<file path="src/rtl/ftl_port_arbiter.sv">
// Round-robin arbiter sharing one FTL translation port among NUM_REQ burst controllers; grant held for a full valid/resp-high/resp-low handshake.
// Latency: 1 cycle from request to ftl_valid_o; at least 3 cycles per transaction (IDLE, REQ, DRAIN).
// Backpressure: requests are held by the requesters until their own req_resp_o bit rises. Optional watchdog: FTL_ARB_TIMEOUT_EN.
module ftl_port_arbiter #(
    parameter int NUM_REQ        = 4,
    parameter int ADDR_WIDTH     = 32,
    parameter int ID_W           = (NUM_REQ > 1) ? $clog2(NUM_REQ) : 1,
    parameter int TIMEOUT_CYCLES = 1024
) (
    input  logic                          clk_i,
    input  logic                          rst_i,
    input  logic [NUM_REQ-1:0]            req_valid_i,
    input  logic [NUM_REQ-1:0]            req_rw_i,
    input  logic [NUM_REQ*ADDR_WIDTH-1:0] req_addr_i,
    output logic [NUM_REQ-1:0]            req_resp_o,
    output logic [ADDR_WIDTH-1:0]         req_new_addr_o,
    output logic                          req_hit_o,
    output logic                          ftl_valid_o,
    output logic                          ftl_rw_o,
    output logic [ADDR_WIDTH-1:0]         ftl_address_o,
    input  logic [ADDR_WIDTH-1:0]         ftl_new_address_i,
    input  logic                          ftl_resp_i,
    input  logic                          ftl_hit_i,
`ifdef FTL_ARB_TIMEOUT_EN
    output logic                          timeout_o,
    output logic [ID_W-1:0]               timeout_id_o,
`endif
    output logic                          busy_o,
    output logic [ID_W-1:0]               grant_id_o
);

    if (NUM_REQ < 2 || NUM_REQ > 16 || TIMEOUT_CYCLES < 1 || TIMEOUT_CYCLES > 65535) begin : g_param_check
        $error("ftl_port_arbiter: parameter out of range");
    end

    typedef enum logic [1:0] {IDLE, REQ, DRAIN} state_t;

    state_t                 state;
    state_t                 state_nxt;
    logic [ID_W-1:0]        rr_ptr;
    logic [ID_W-1:0]        next_ptr;
    logic                   pick_vld;
    logic [ID_W-1:0]        pick_id;
    int                     off;
    int                     best_off;
    logic [NUM_REQ-1:0]     grant_onehot;
    logic [ADDR_WIDTH-1:0]  sel_addr;
    logic                   sel_rw;
    logic                   xact_done;
    logic                   wdog_fire;

    assign req_new_addr_o = ftl_new_address_i;
    assign req_hit_o      = ftl_hit_i;

    // Pick the valid requester with the smallest distance ahead of rr_ptr.
    always_comb begin
        pick_vld = 1'b0;
        pick_id  = '0;
        best_off = NUM_REQ;
        off      = 0;
        for (int k = 0; k < NUM_REQ; k++) begin
            if (req_valid_i[k]) begin
                off = (k >= int'(rr_ptr)) ? (k - int'(rr_ptr)) : (k + NUM_REQ - int'(rr_ptr));
                if (off < best_off) begin
                    best_off = off;
                    pick_vld = 1'b1;
                    pick_id  = ID_W'(k);
                end
            end
        end
    end

    always_comb begin
        grant_onehot = '0;
        sel_addr     = '0;
        sel_rw       = 1'b0;
        for (int k = 0; k < NUM_REQ; k++) begin
            if (grant_id_o == ID_W'(k)) begin
                grant_onehot[k] = 1'b1;
                sel_addr        = req_addr_i[k*ADDR_WIDTH +: ADDR_WIDTH];
                sel_rw          = req_rw_i[k];
            end
        end
    end

    // Wrap explicitly at NUM_REQ so non-power-of-two configurations stay in range.
    assign next_ptr = (grant_id_o == ID_W'(NUM_REQ - 1)) ? '0 : grant_id_o + 1'b1;

`ifdef FTL_ARB_TIMEOUT_EN
    localparam logic [15:0] WDOG_LAST = 16'(TIMEOUT_CYCLES - 1);
    logic [15:0] wdog;

    assign wdog_fire = (state != IDLE) && (wdog == WDOG_LAST);

    always_ff @(posedge clk_i) begin
        if (rst_i) begin
            wdog         <= '0;
            timeout_o    <= 1'b0;
            timeout_id_o <= '0;
        end else begin
            wdog <= (state == IDLE) ? 16'd0 : wdog + 16'd1;
            if (wdog_fire) begin
                timeout_o    <= 1'b1;
                timeout_id_o <= grant_id_o;
            end
        end
    end
`else
    assign wdog_fire = 1'b0;
`endif

    always_comb begin
        state_nxt     = state;
        ftl_valid_o   = 1'b0;
        ftl_rw_o      = 1'b0;
        ftl_address_o = '0;
        req_resp_o    = '0;
        busy_o        = 1'b0;
        xact_done     = 1'b0;
        case (state)
            IDLE: begin
                if (pick_vld) state_nxt = REQ;
            end
            REQ: begin
                ftl_valid_o   = 1'b1;
                ftl_rw_o      = sel_rw;
                ftl_address_o = sel_addr;
                busy_o        = 1'b1;
                req_resp_o    = grant_onehot & {NUM_REQ{ftl_resp_i}};
                if (ftl_resp_i) state_nxt = DRAIN;
            end
            DRAIN: begin
                busy_o     = 1'b1;
                req_resp_o = grant_onehot & {NUM_REQ{ftl_resp_i}};
                if (!ftl_resp_i) begin
                    state_nxt = IDLE;
                    xact_done = 1'b1;
                end
            end
            default: state_nxt = IDLE;
        endcase
        // A stalled FTL is abandoned and treated as a completed turn.
        if (wdog_fire) begin
            state_nxt  = IDLE;
            xact_done  = 1'b1;
            req_resp_o = '0;
        end
    end

    always_ff @(posedge clk_i) begin
        if (rst_i) begin
            state      <= IDLE;
            rr_ptr     <= '0;
            grant_id_o <= '0;
        end else begin
            state <= state_nxt;
            if (state == IDLE && pick_vld) grant_id_o <= pick_id;
            if (xact_done) rr_ptr <= next_ptr;
        end
    end

endmodule

</file>
<file path="config.mk">
export PLATFORM = ihp-sg13g2
export DESIGN_NAME = ftl_port_arbiter
export DESIGN_NICKNAME = d
export VERILOG_FILES = /design/src/rtl/ftl_port_arbiter.sv
export SDC_FILE = /design/constraint.sdc
export NUM_CORES = 1
export LEC_CHECK = 0
export BUFFER_PORTS_ARGS = -buffer_cell sg13g2_buf_2
export CAP_MARGIN = 20
export CORE_MARGIN = 30
export CORE_UTILIZATION = 31
export CTS_CLUSTER_DIAMETER = 200
export DETAILED_ROUTE_END_ITERATION = 10
export PLACE_DENSITY = 0.85
export SLEW_MARGIN = 30
export SYNTH_ARGS = -nofsm -noshare
export SYNTH_HDL_FRONTEND = slang
export SYNTH_SLANG_ARGS = --single-unit
</file>
<file path="constraint.sdc">
create_clock -name clk_i -period 0.8 [get_ports clk_i]
set_input_delay 0.16 -clock clk_i [delete_from_list [all_inputs] [get_ports clk_i]]
set_output_delay 0.16 -clock clk_i [all_outputs]
set_load 0.01 [all_outputs]
</file>
======== Word-level counts from Yosys, hierarchy flattened ========
Index checks and enable logic that the tools add are counted.
Widths: inputs -> output; s select.
word-level totals
  register bits after elaboration ......... 6
  latch bits .............................. 0
  memory bits (writable) .................. 0
  memory bits (read-only) ................. 0
  output and inout bits ................... 74
  logic and storage cells ................. 79
  memories kept ........................... 0
cells by class
  add/sub/neg operators ................... 8
  multipliers ............................. 0
  div/mod/pow operators ................... 0
  order comparisons ....................... 7
  eq/ne operators ......................... 8
  shifts and indexed selects .............. 0
  muxes and demuxes ....................... 47
  bitwise operators ....................... 1
  reduce and logical (&&, ||, !) cells .... 5
operator list
  cell                 count
  $mux 32              14
  $lt 32x32->1         2
  $lt 3x32->1          1
  $lt 32x4->1 const B  1
  $mux 1               23
  $mux 2               8
  $sub 3x2->4 const A  3
  $eq 2x2->1 const B   3
  $ne 2x2->1 const B   3
  $pmux 2 s3           1
  $sub 1x2->3 const A  2
  $sub 2x2->3 const A  2
  $and 4x4->4          1
  $eq 2x1->1 const B   2
  $ge 1x2->1 const A   2
  $logic_not 2->1      2
  $mux 4               1
  $reduce_and 3->1     1
  $add 2x1->2 const B  1
  $ge 2x2->1 const A   1
  $reduce_or 2->1      1
  $logic_and 1x1->1    1

======== Logic depth before layout (Yosys ltp) ========
Gate-level depths: netlist of run 1.
  depth after elaboration ................. 16
  depth in mapped cells ................... 4

======== Worst setup path before layout of run 1 ========
No wires, ideal clock.
  kind .................................... reg2out
  from .................................... reg grant_id_o[1]
  to ...................................... out ftl_address_o[10]
  arrival ................................. 0.739 ns
  path slack .............................. -0.099 ns
  stages on the path, launching flop included .. 5
  path buffers ............................ 2
  cell sequence ........................... dfrbpq_1 -> buf_16 -> buf_16 -> mux4_1 -> and2_1
between the ends
  word-level cells in the longest chain between the ends .. 6
ends and longest elaborated chain
  item                      RTL line  RTL
  start: declaration        29        output logic [ID_W-1:0] grant_id_o
  start signal: assignment  157       if (state == IDLE && pick_vld) grant_id_o <= pick_id;
  $logic_not 2->1           78        if (grant_id_o == ID_W'(k)) begin
  $mux 32 (3 in a row)      78
  $mux 32 (*)               78
  $mux 32 (*)               120       case (state)
  end: declaration          20        output logic [ADDR_WIDTH-1:0] ftl_address_o,
Mark *: on every way between the ends. The rest lies on a longest branch, timed or not.

======== Worst setup path after layout of run 1 ========
  from .................................... reg grant_id_o[1]
  to ...................................... out ftl_address_o[8]
Same word-level chain as after synthesis.

==> results.json, run 1 <==
{
  "dieArea_um2": 23940,
  "htree_levels": 1,
  "cts_root_buf": "buf_4",
  "slew_headroom_pct": 94.05,
  "vias": 1834,
  "min_path_type": "input pin to flop",
  "worstPathArrival_ns": 0.96,
  "finalHoldViolCount": 0,
  "initial_core_util_pct": 32.59,
  "max_freq_mhz": 891.6,
  "ant_nets": 0,
  "placedCellCount": 331,
  "finish.net_count": 513,
  "wl_um": 13100,
  "ys_seq_elements": 6,
  "syn_avg_cell_area_um2": 17.49,
  "rows": 24,
  "antenna_found_initial": 0,
  "die_height_um": 154.7,
  "clock-sinks": 6,
  "drive_above_1_share_pct": 64.12,
  "cp-start-kind": "flop",
  "io_pins": 246,
  "cellPowerDensity_nw_per_um2": 465.5,
  "crit_path_end_kind": "primary output",
  "maxSlewViolCount": 0,
  "fanout_violations": 0,
  "maxCapViolCount": 0,
  "rsz0062_at_grt": "true",
  "netlist_area_um2": 2781,
  "grt_util_all_layers_pct": 7.083,
  "skew_ns": 0.004533,
  "drt-vias-per-instance": 5.394,
  "cts.hold.buffers_added": 0,
  "dp_slack_ns": -0.1636,
  "area_delta_synth_final_pct": 65.17,
  "drt_pre_antenna_iters": 4,
  "crit_required_ns": 0.64,
  "worstSetupPathType": "flop to primary output",
  "grt_pass1_wl_um": 17630,
  "violations": "setup timing",
  "worstSkewPairLatency_ns": 0.16,
  "finalCritPeriodShare_pct": 140.2,
  "post_synth_num_cell_types": 24,
  "drtIter0Drc": 113,
  "min_period_ns": 1.122,
  "leakagePower_uw": 0.2890,
  "cts_buffers": 3,
  "setup_viol": 44,
  "grt_max_degree": 9,
  "grt_overflow": 0,
  "grt_pass1_vias": 1994,
  "drt-wirelength-per-cell_um": 38.51,
  "cts_tree": "built",
  "path_max_fanout": 8,
  "syn_inst": 159,
  "yosysWarnings": 1,
  "coreArea_um2": 8535,
  "ir_drop_uv": 2696,
  "clk_pin_slew_ns": 0.03,
  "setup_ws_ns": -0.3216,
  "ys_seq_area_share_pct": 10.57,
  "instances_no_fill": 340,
  "die_width_um": 154.7,
  "tap_cells": 0,
  "gp_congestion": 0.6286,
  "n_antenna_cell": 0,
  "worst_slew_pin_slew_ns": 0.1492,
  "dp_hpwl_um": 11890,
  "cts.path.max_buffers": 2,
  "port_buffers": 179,
  "outcome": "finished with violations",
  "drc_errors": 0
}
[repair_timing]
item	4_1_cts	5_1_grt
pin swaps	20	3
cloned	0	0
endpoints found under the hold margin	0	0
resized for setup	10	4
setup endpoints to repair	45	46
setup buffers	2	3
[worst paths after layout]
path | from | endpoint | slack (ns) | depth (start not counted)
setup reg to reg | state[0] | state[1] | -0.10 | 6
hold reg to reg | rr_ptr[0] | rr_ptr[0] | 0.41 | 3
setup / recovery | grant_id_o[1] | ftl_address_o[8] | -0.32 | 4
hold / removal | rst_i | rr_ptr[0] | 0.16 | 2
[flip-flops by register name, summed over array words and instances, names as in the netlist]
signal and flops:
rr_ptr 2, grant_id_o 2, state 2
[cells in the mapped netlist]
| library cell | count | area, um^2 |
|---|---|---|
| a21oi_1 | 7 | 63.50 |
| a221oi_1 | 2 | 29.03 |
| and2_1 | 33 | 299.4 |
| buf_1 | 33 | 239.5 |
| buf_16 | 4 | 181.4 |
| buf_2 | 5 | 45.36 |
| buf_4 | 1 | 14.52 |
| buf_8 | 2 | 47.17 |
| dfrbpq_1 | 6 | 293.9 |
| inv_1 | 7 | 38.10 |
| mux2_1 | 2 | 36.29 |
| mux4_1 | 33 | 1257 |
| nand2_1 | 1 | 7.258 |
| nand2b_1 | 2 | 18.14 |
| nor2_1 | 4 | 29.03 |
| nor2b_1 | 3 | 27.22 |
| nor3_1 | 5 | 45.36 |
| nor4_2 | 1 | 21.77 |
| o21ai_1 | 2 | 18.14 |
| or2_1 | 2 | 18.14 |
| or3_2 | 1 | 14.52 |
| tiehi | 1 | 7.258 |
| xnor2_1 | 1 | 14.52 |
| xor2_1 | 1 | 14.52 |
[per-layer routing]
layer | vias to the layer above | global-route usage (%) | routed length, um
Metal1 | 948 | - | -
Metal2 | 822 | 17.94 | 6860
Metal3 | 64 | 11.04 | 5886
Metal4 | 0 | 0.1514 | 348
Metal5 | - | 0 | 0
[power by group]
group / switching, uW / internal, uW
registers: 26.5 / 437
logic: 506 / 945
clock network: 73.3 / 151
[worst max-delay path, stage by stage, from the launching register on]
cell	delay, ns
dfrbpq_2	0.27
buf_8	0.14
mux4_1	0.23
and2_1	0.08
buf_2	0.09
[final cells by class]
class | instances | area, um^2
inverter | 7 | 43.55
multi-input combinational | 100 | 1967
fill | 485 | 3941
clock buffer | 4 | 50.80
timing repair buffer | 217 | 2192
tie | 6 | 43.55
sequential | 6 | 297.6
[logic make-up after synthesis]
kind of cell / after synthesis / synth area share (%)
multiplexers: 35 / 46.51
AO/OA/AOI/OAI: 11 / 3.979
XOR/XNOR: 2 / 1.044
AND/OR/NAND/NOR: 52 / 17.29
flip-flops: 6 / 10.57
buffers and inverters: 52 / 20.35
other: 1 / 0.2609
[placed cells by master, fill, tap and decap left out]
cell and n:
nand2b_1 2, dfrbpq_2 2, inv_1 6, or3_2 1, xor2_1 1, xnor2_1 1
mux2_1 2, mux4_1 33, o21ai_1 2, buf_4 4, buf_8 17, tiehi 6
nor2b_2 1, nor2_1 3, and2_1 33, inv_4 1, nor4_2 1, nor2b_1 2
a221oi_1 2, a21oi_2 1, a21oi_1 6, nor2_2 1, dfrbpq_1 4, or2_1 2
buf_2 183, buf_1 17, nor3_2 5, nand2_2 1
[through the flow]
step           TNS [ns]  total power [uW]  instance area (um^2)  hold slack (ns)  utilization (%)
2_1_floorplan    -1.417              1356                  2852           0.2127                -
3_3_place_gp     -4.490              1832                  4416           0.3200            51.74
3_5_place_dp     -5.342              1869                  4416           0.3200            51.74
4_1_cts          -12.03              2139                  4547           0.1509            53.27
5_1_grt          -14.05              2254                  4594           0.1645            53.83
6_report         -11.34              2139                  4594           0.1589            53.83
Note: power is estimated with default switching activity, not from simulation.
==> inputs of run 2 (changes only) <==
Settings changed: REMOVE_ABC_BUFFERS set to 1.
==> results.json, run 2 (synthesis gave the netlist of run 1 again) <==
{
  "outcome": "finished with violations",
  "violations": "setup timing",
  "final_cell_mix": "buf_2 (183), mux4_1 (33), and2_1 (33)",
  "reg2reg_to": "rr_ptr[0]",
  "min_path_type": "input pin to flop",
  "coreArea_um2": 8535,
  "hp-start": "rst_i",
  "die_height_um": 154.7,
  "setup_ws_ns": -0.3119,
  "n_antenna_cell": 0,
  "drt-vias-per-instance": 5.594,
  "ant_nets": 0,
  "gp_congestion": 0.6427,
  "cts_root_buf": "buf_4",
  "fin_tns_setup_ns": -10.83,
  "utilization_pct": 57.23,
  "crit_path_end_kind": "primary output",
  "cp-start-kind": "flop",
  "grt_pass1_wl_um": 18230,
  "r2r.worst_path.cells": 5,
  "finalCritPeriodShare_pct": 139.0,
  "holdPathEnd": "state[1]",
  "hold_depth": 2,
  "vias": 1958,
  "instances_no_fill": 350,
  "worstSkewPairLatency_ns": 0.16,
  "wl_um": 14830,
  "die_width_um": 154.7,
  "worstPathArrival_ns": 0.95,
  "drt-wirelength-per-cell_um": 42.38,
  "final.fill_count": 453,
  "htree_levels": 1,
  "grt_max_degree": 9,
  "worstSetupPathType": "flop to primary output",
  "rsz0062_at_grt": "true",
  "layout_commonest_cell": "buf_2",
  "leakagePower_uw": 0.2810,
  "maxSlewViolCount": 0,
  "worst_slew_pin_slew_ns": 0.1296,
  "clock-sinks": 6,
  "rrSetupSlack_ns": -0.04,
  "crit_required_ns": 0.64,
  "cellPowerDensity_nw_per_um2": 472.2,
  "holdWs_ns": 0.1630,
  "grt_overflow": 0,
  "finalHoldViolCount": 0,
  "drtIter0Drc": 85,
  "skew_ns": 0.002217,
  "max_freq_mhz": 899.3,
  "placedCellCount": 339,
  "port_buffers": 179,
  "antenna_found_initial": 0,
  "drive_above_1_share_pct": 62.86,
  "placed_area_um2": 4502,
  "drt_pre_antenna_iters": 4,
  "top_regs": "grant_id_o: 2 flops, rr_ptr: 2 flops, state: 2 flops",
  "area_delta_synth_final_pct": 75.60,
  "rows": 24,
  "cts.path.max_buffers": 2,
  "rr_startpoint": "state[1]",
  "fanout_violations": 0,
  "fin_area_um2": 4884,
  "dp_hpwl_um": 13120,
  "min_period_ns": 1.112,
  "slew_headroom_pct": 94.83,
  "setup_viol": 44,
  "ir_drop_uv": 8763,
  "tap_cells": 0,
  "io_pins": 246,
  "cts_tree": "built",
  "finish.net_count": 524,
  "grt_util_all_layers_pct": 7.522,
  "cts.hold.buffers_added": 0,
  "path_max_fanout": 7,
  "dieArea_um2": 23940,
  "initial_core_util_pct": 32.59,
  "maxCapViolCount": 0,
  "grt_pass1_vias": 1985,
  "cts_buffers": 3,
  "drc_errors": 0,
  "clk_pin_slew_ns": 0.03
}
## run 2: changes by cell type in the layout (fill, tap and decap cells not counted)
cell      delta
a21oi_1      +1
a21oi_2      -1
buf_1        +4
buf_16       +7
buf_8        -1
dfrbpq_1     -1
dfrbpq_2     +1
inv_2        +1
inv_4        -1
nor2_1       +1
nor2_2       -1
nor3_1       +3
nor3_2       -3
## run 2: metrics by stage
step | total power, uW | setup WS [ns]
after global placement | 1878 | -0.1668
final | 2306 | -0.3119
after CTS | 2243 | -0.3120
after detailed placement | 1904 | -0.1815
after floorplan | 1240 | -1.031
after global routing | 2416 | -0.3582
## run 2: power by group
group | internal [uW] | total, uW | switching (uW)
Sequential | 439 | 454 | 15.0
Combinational | 1090 | 1640 | 556
Clock | 137 | 211 | 74.3
Total | 1660 | 2310 | 646
## run 2: layer usage
metal,vias to the layer above,track usage [%],routed length [um]
Metal1,970,-,-
Metal2,928,16.22,7045
Metal3,50,13.01,7074
Metal4,10,0,219
Metal5,-,1.038,492
## run 2: critical path: stages (launching register included)
cell      delay, ns
dfrbpq_2       0.21
buf_8          0.11
buf_16         0.08
mux4_1         0.22
and2_1         0.08
buf_2          0.09
## run 2: worst max-delay path by stage
stage	endpoint	startpoint	slack [ns]	cells past startpoint
floorplan	ftl_address_o[0]	grant_id_o[1]	-1.03	2
global placement	ftl_address_o[17]	grant_id_o[1]	-0.17	5
detailed placement	ftl_rw_o	grant_id_o[1]	-0.18	5
CTS	ftl_address_o[10]	grant_id_o[1]	-0.31	5
global route	ftl_address_o[20]	grant_id_o[1]	-0.36	5
finish	ftl_address_o[20]	grant_id_o[1]	-0.31	5
## run 2: area by class of cell
class | count | area, um^2 | share of cell area [%]
repair buffers | 228 | 2522 | 51.63
multi-input cells | 100 | 1936 | 39.64
flip-flops and latches | 6 | 299.4 | 6.129
clock buffers | 3 | 43.55 | 0.8915
tie cells | 6 | 43.55 | 0.8915
inverters | 7 | 39.92 | 0.8172
## run 2: repair_timing
item / 4_1_cts / 5_1_grt
hold endpoints to repair: 0 / 0
pin swaps: 21 / 6
setup buffers: 8 / 2
endpoints found under the setup margin: 46 / 47
gates resized for setup: 19 / 10
==> inputs of run 3 (changes only) <==
==> constraint.sdc (replaced) <==
create_clock -name clk_i -period 0.8 [get_ports clk_i]
set_input_delay 0.24 -clock clk_i [delete_from_list [all_inputs] [get_ports clk_i]]
set_output_delay 0.24 -clock clk_i [all_outputs]
set_load 0.01 [all_outputs]
==> results.json, run 3 (synthesis gave the netlist of run 1 again) <==
{
  "cts.hold.buffers_added": 0,
  "cp_slowest_stage_delay_ns": 0.23,
  "fin_area_um2": 4765,
  "placed_area_um2": 4453,
  "path_max_fanout": 6,
  "grt_pass1_vias": 2018,
  "cp-start-kind": "flop",
  "fin_tns_setup_ns": -13.56,
  "crit_path_end_kind": "primary output",
  "cts_buffers": 3,
  "final_cell_mix": "buf_2 (182), mux4_1 (33), and2_1 (33)",
  "top_regs": "grant_id_o: 2 flops, rr_ptr: 2 flops, state: 2 flops",
  "fanout_violations": 0,
  "max_freq_mhz": 848.9,
  "tap_cells": 0,
  "cts_tree": "built",
  "r2r.worst_path.cells": 6,
  "finish.net_count": 518,
  "cts.path.max_buffers": 2,
  "ir_drop_uv": 4364,
  "setup_viol": 44,
  "grt_pass1_wl_um": 18660,
  "utilization_pct": 55.82,
  "coreArea_um2": 8535,
  "cp_top_family": "buffers and inverters",
  "layout_commonest_cell": "buf_2",
  "rr_startpoint": "grant_id_o[1]",
  "port_buffers": 179,
  "metal4_length_um": 379,
  "drt-metal2-wl_um": 6771,
  "drt-vias-per-instance": 5.485,
  "drt-wirelength-per-cell_um": 42.32,
  "min_period_ns": 1.178,
  "finalHoldViolCount": 0,
  "clock-sinks": 6,
  "dp_slack_ns": -0.2463,
  "outcome": "finished with violations",
  "ant_nets": 0,
  "grt_overflow": 0,
  "die_width_um": 154.7,
  "crit_required_ns": 0.56,
  "wl_um": 14560,
  "drive_above_1_share_pct": 63.66,
  "grt_max_degree": 9,
  "cts_root_buf": "buf_4",
  "drt_pre_antenna_iters": 4,
  "setup_ws_ns": -0.3780,
  "violations": "setup timing",
  "drc_errors": 0,
  "min_path_type": "input pin to flop",
  "skew_ns": 0.003062,
  "grt_util_all_layers_pct": 7.704,
  "maxSlewViolCount": 0,
  "gp_congestion": 0.6481,
  "worstPathArrival_ns": 0.94,
  "rows": 24,
  "io_pins": 246,
  "vias": 1887,
  "antenna_found_initial": 0,
  "worst_slew_pin_slew_ns": 0.1303,
  "rsz0062_at_grt": "true",
  "wl_metal3_um": 6912,
  "dp_hpwl_um": 13340,
  "cp-startpoint": "grant_id_o[1]",
  "htree_levels": 1,
  "placedCellCount": 336,
  "hp-start": "rst_i",
  "finalCritPeriodShare_pct": 147.3,
  "n_antenna_cell": 0,
  "crit_chain": "buf_8 > buf_16 > mux4_1 > and2_1 > buf_2",
  "critical_path_buf_inv_count": 3,
  "clk_pin_slew_ns": 0.03,
  "area_delta_synth_final_pct": 71.30,
  "initial_core_util_pct": 32.59,
  "drtIter0Drc": 102,
  "maxCapViolCount": 0,
  "cellPowerDensity_nw_per_um2": 468.3,
  "dieArea_um2": 23940,
  "leakagePower_uw": 0.2816,
  "crit_slowest_cell": "mux4_1",
  "instances_no_fill": 344,
  "rrSetupSlack_ns": -0.06,
  "slew_headroom_pct": 94.80,
  "worstSetupPathType": "flop to primary output",
  "die_height_um": 154.7,
  "hold_depth": 2,
  "worstSkewPairLatency_ns": 0.16,
  "holdPathEnd": "rr_ptr[0]",
  "reg2reg_to": "rr_ptr[1]"
}
## run 3: cell count changes in the layout (fill, tap and decap cells not counted)
| cell | previous run | this run |
|---|---|---|
| buf_4 | 4 | 5 |
| nor2_1 | 4 | 2 |
| nor2_2 | 0 | 2 |
| buf_8 | 16 | 15 |
| inv_2 | 1 | 0 |
| buf_16 | 7 | 5 |
| buf_2 | 183 | 182 |
| inv_4 | 0 | 1 |
| buf_1 | 21 | 18 |
## run 3: worst register-to-register path, stage by stage (launching register included)
cell and delay [ns]:
dfrbpq_2 0.19, buf_1 0.08, buf_8 0.09, buf_1 0.07
xnor2_1 0.10, mux2_1 0.14, nor2_2 0.06
## run 3: power by group
group          internal (uW)  total, uW  switching, uW
Combinational           1030       1570            536
Clock                    137        213           75.8
Sequential               438        452           13.6
Total                   1600       2230            626
## run 3: area by class of cell
cell class | instances | area [um^2]
clock buffer | 3 | 43.55
fill | 477 | 3770
inverter | 7 | 43.55
multi-input combinational | 100 | 1943
sequential | 6 | 299.4
tie | 6 | 43.55
timing repair buffer | 222 | 2391
## run 3: stage by stage
stage / total power, uW / hold slack (ns)
2_1_floorplan: 1240 / 0.2927
3_3_place_gp: 1855 / 0.3983
3_5_place_dp: 1890 / 0.3983
4_1_cts: 2208 / 0.2381
5_1_grt: 2345 / 0.2535
6_report: 2231 / 0.2498
## run 3: timing repair
item                       4_1_cts  5_1_grt
pin swaps                       11       12
gates cloned                     0        0
setup buffers                    8        1
setup endpoints to repair       45       47
gates resized for setup         19       12
## run 3: routing by layer
layer / vias to the layer above / track usage [%] / part of all wire, %
Metal1: 955 / - / -
Metal2: 864 / 16.40 / 47
Metal3: 58 / 13.03 / 47
Metal4: 10 / 0.6244 / 2.6
Metal5: - / 1.038 / 3.4
## run 3: how the worst max path moves through the flow
stage / endpoint / slack (ns) / cells after the start
2_1_floorplan: ftl_address_o[0] / -1.11 / 2
3_3_place_gp: ftl_rw_o / -0.23 / 4
3_5_place_dp: ftl_address_o[12] / -0.25 / 4
4_1_cts: ftl_address_o[19] / -0.38 / 5
5_1_grt: ftl_address_o[21] / -0.42 / 5
6_report: ftl_address_o[26] / -0.38 / 5
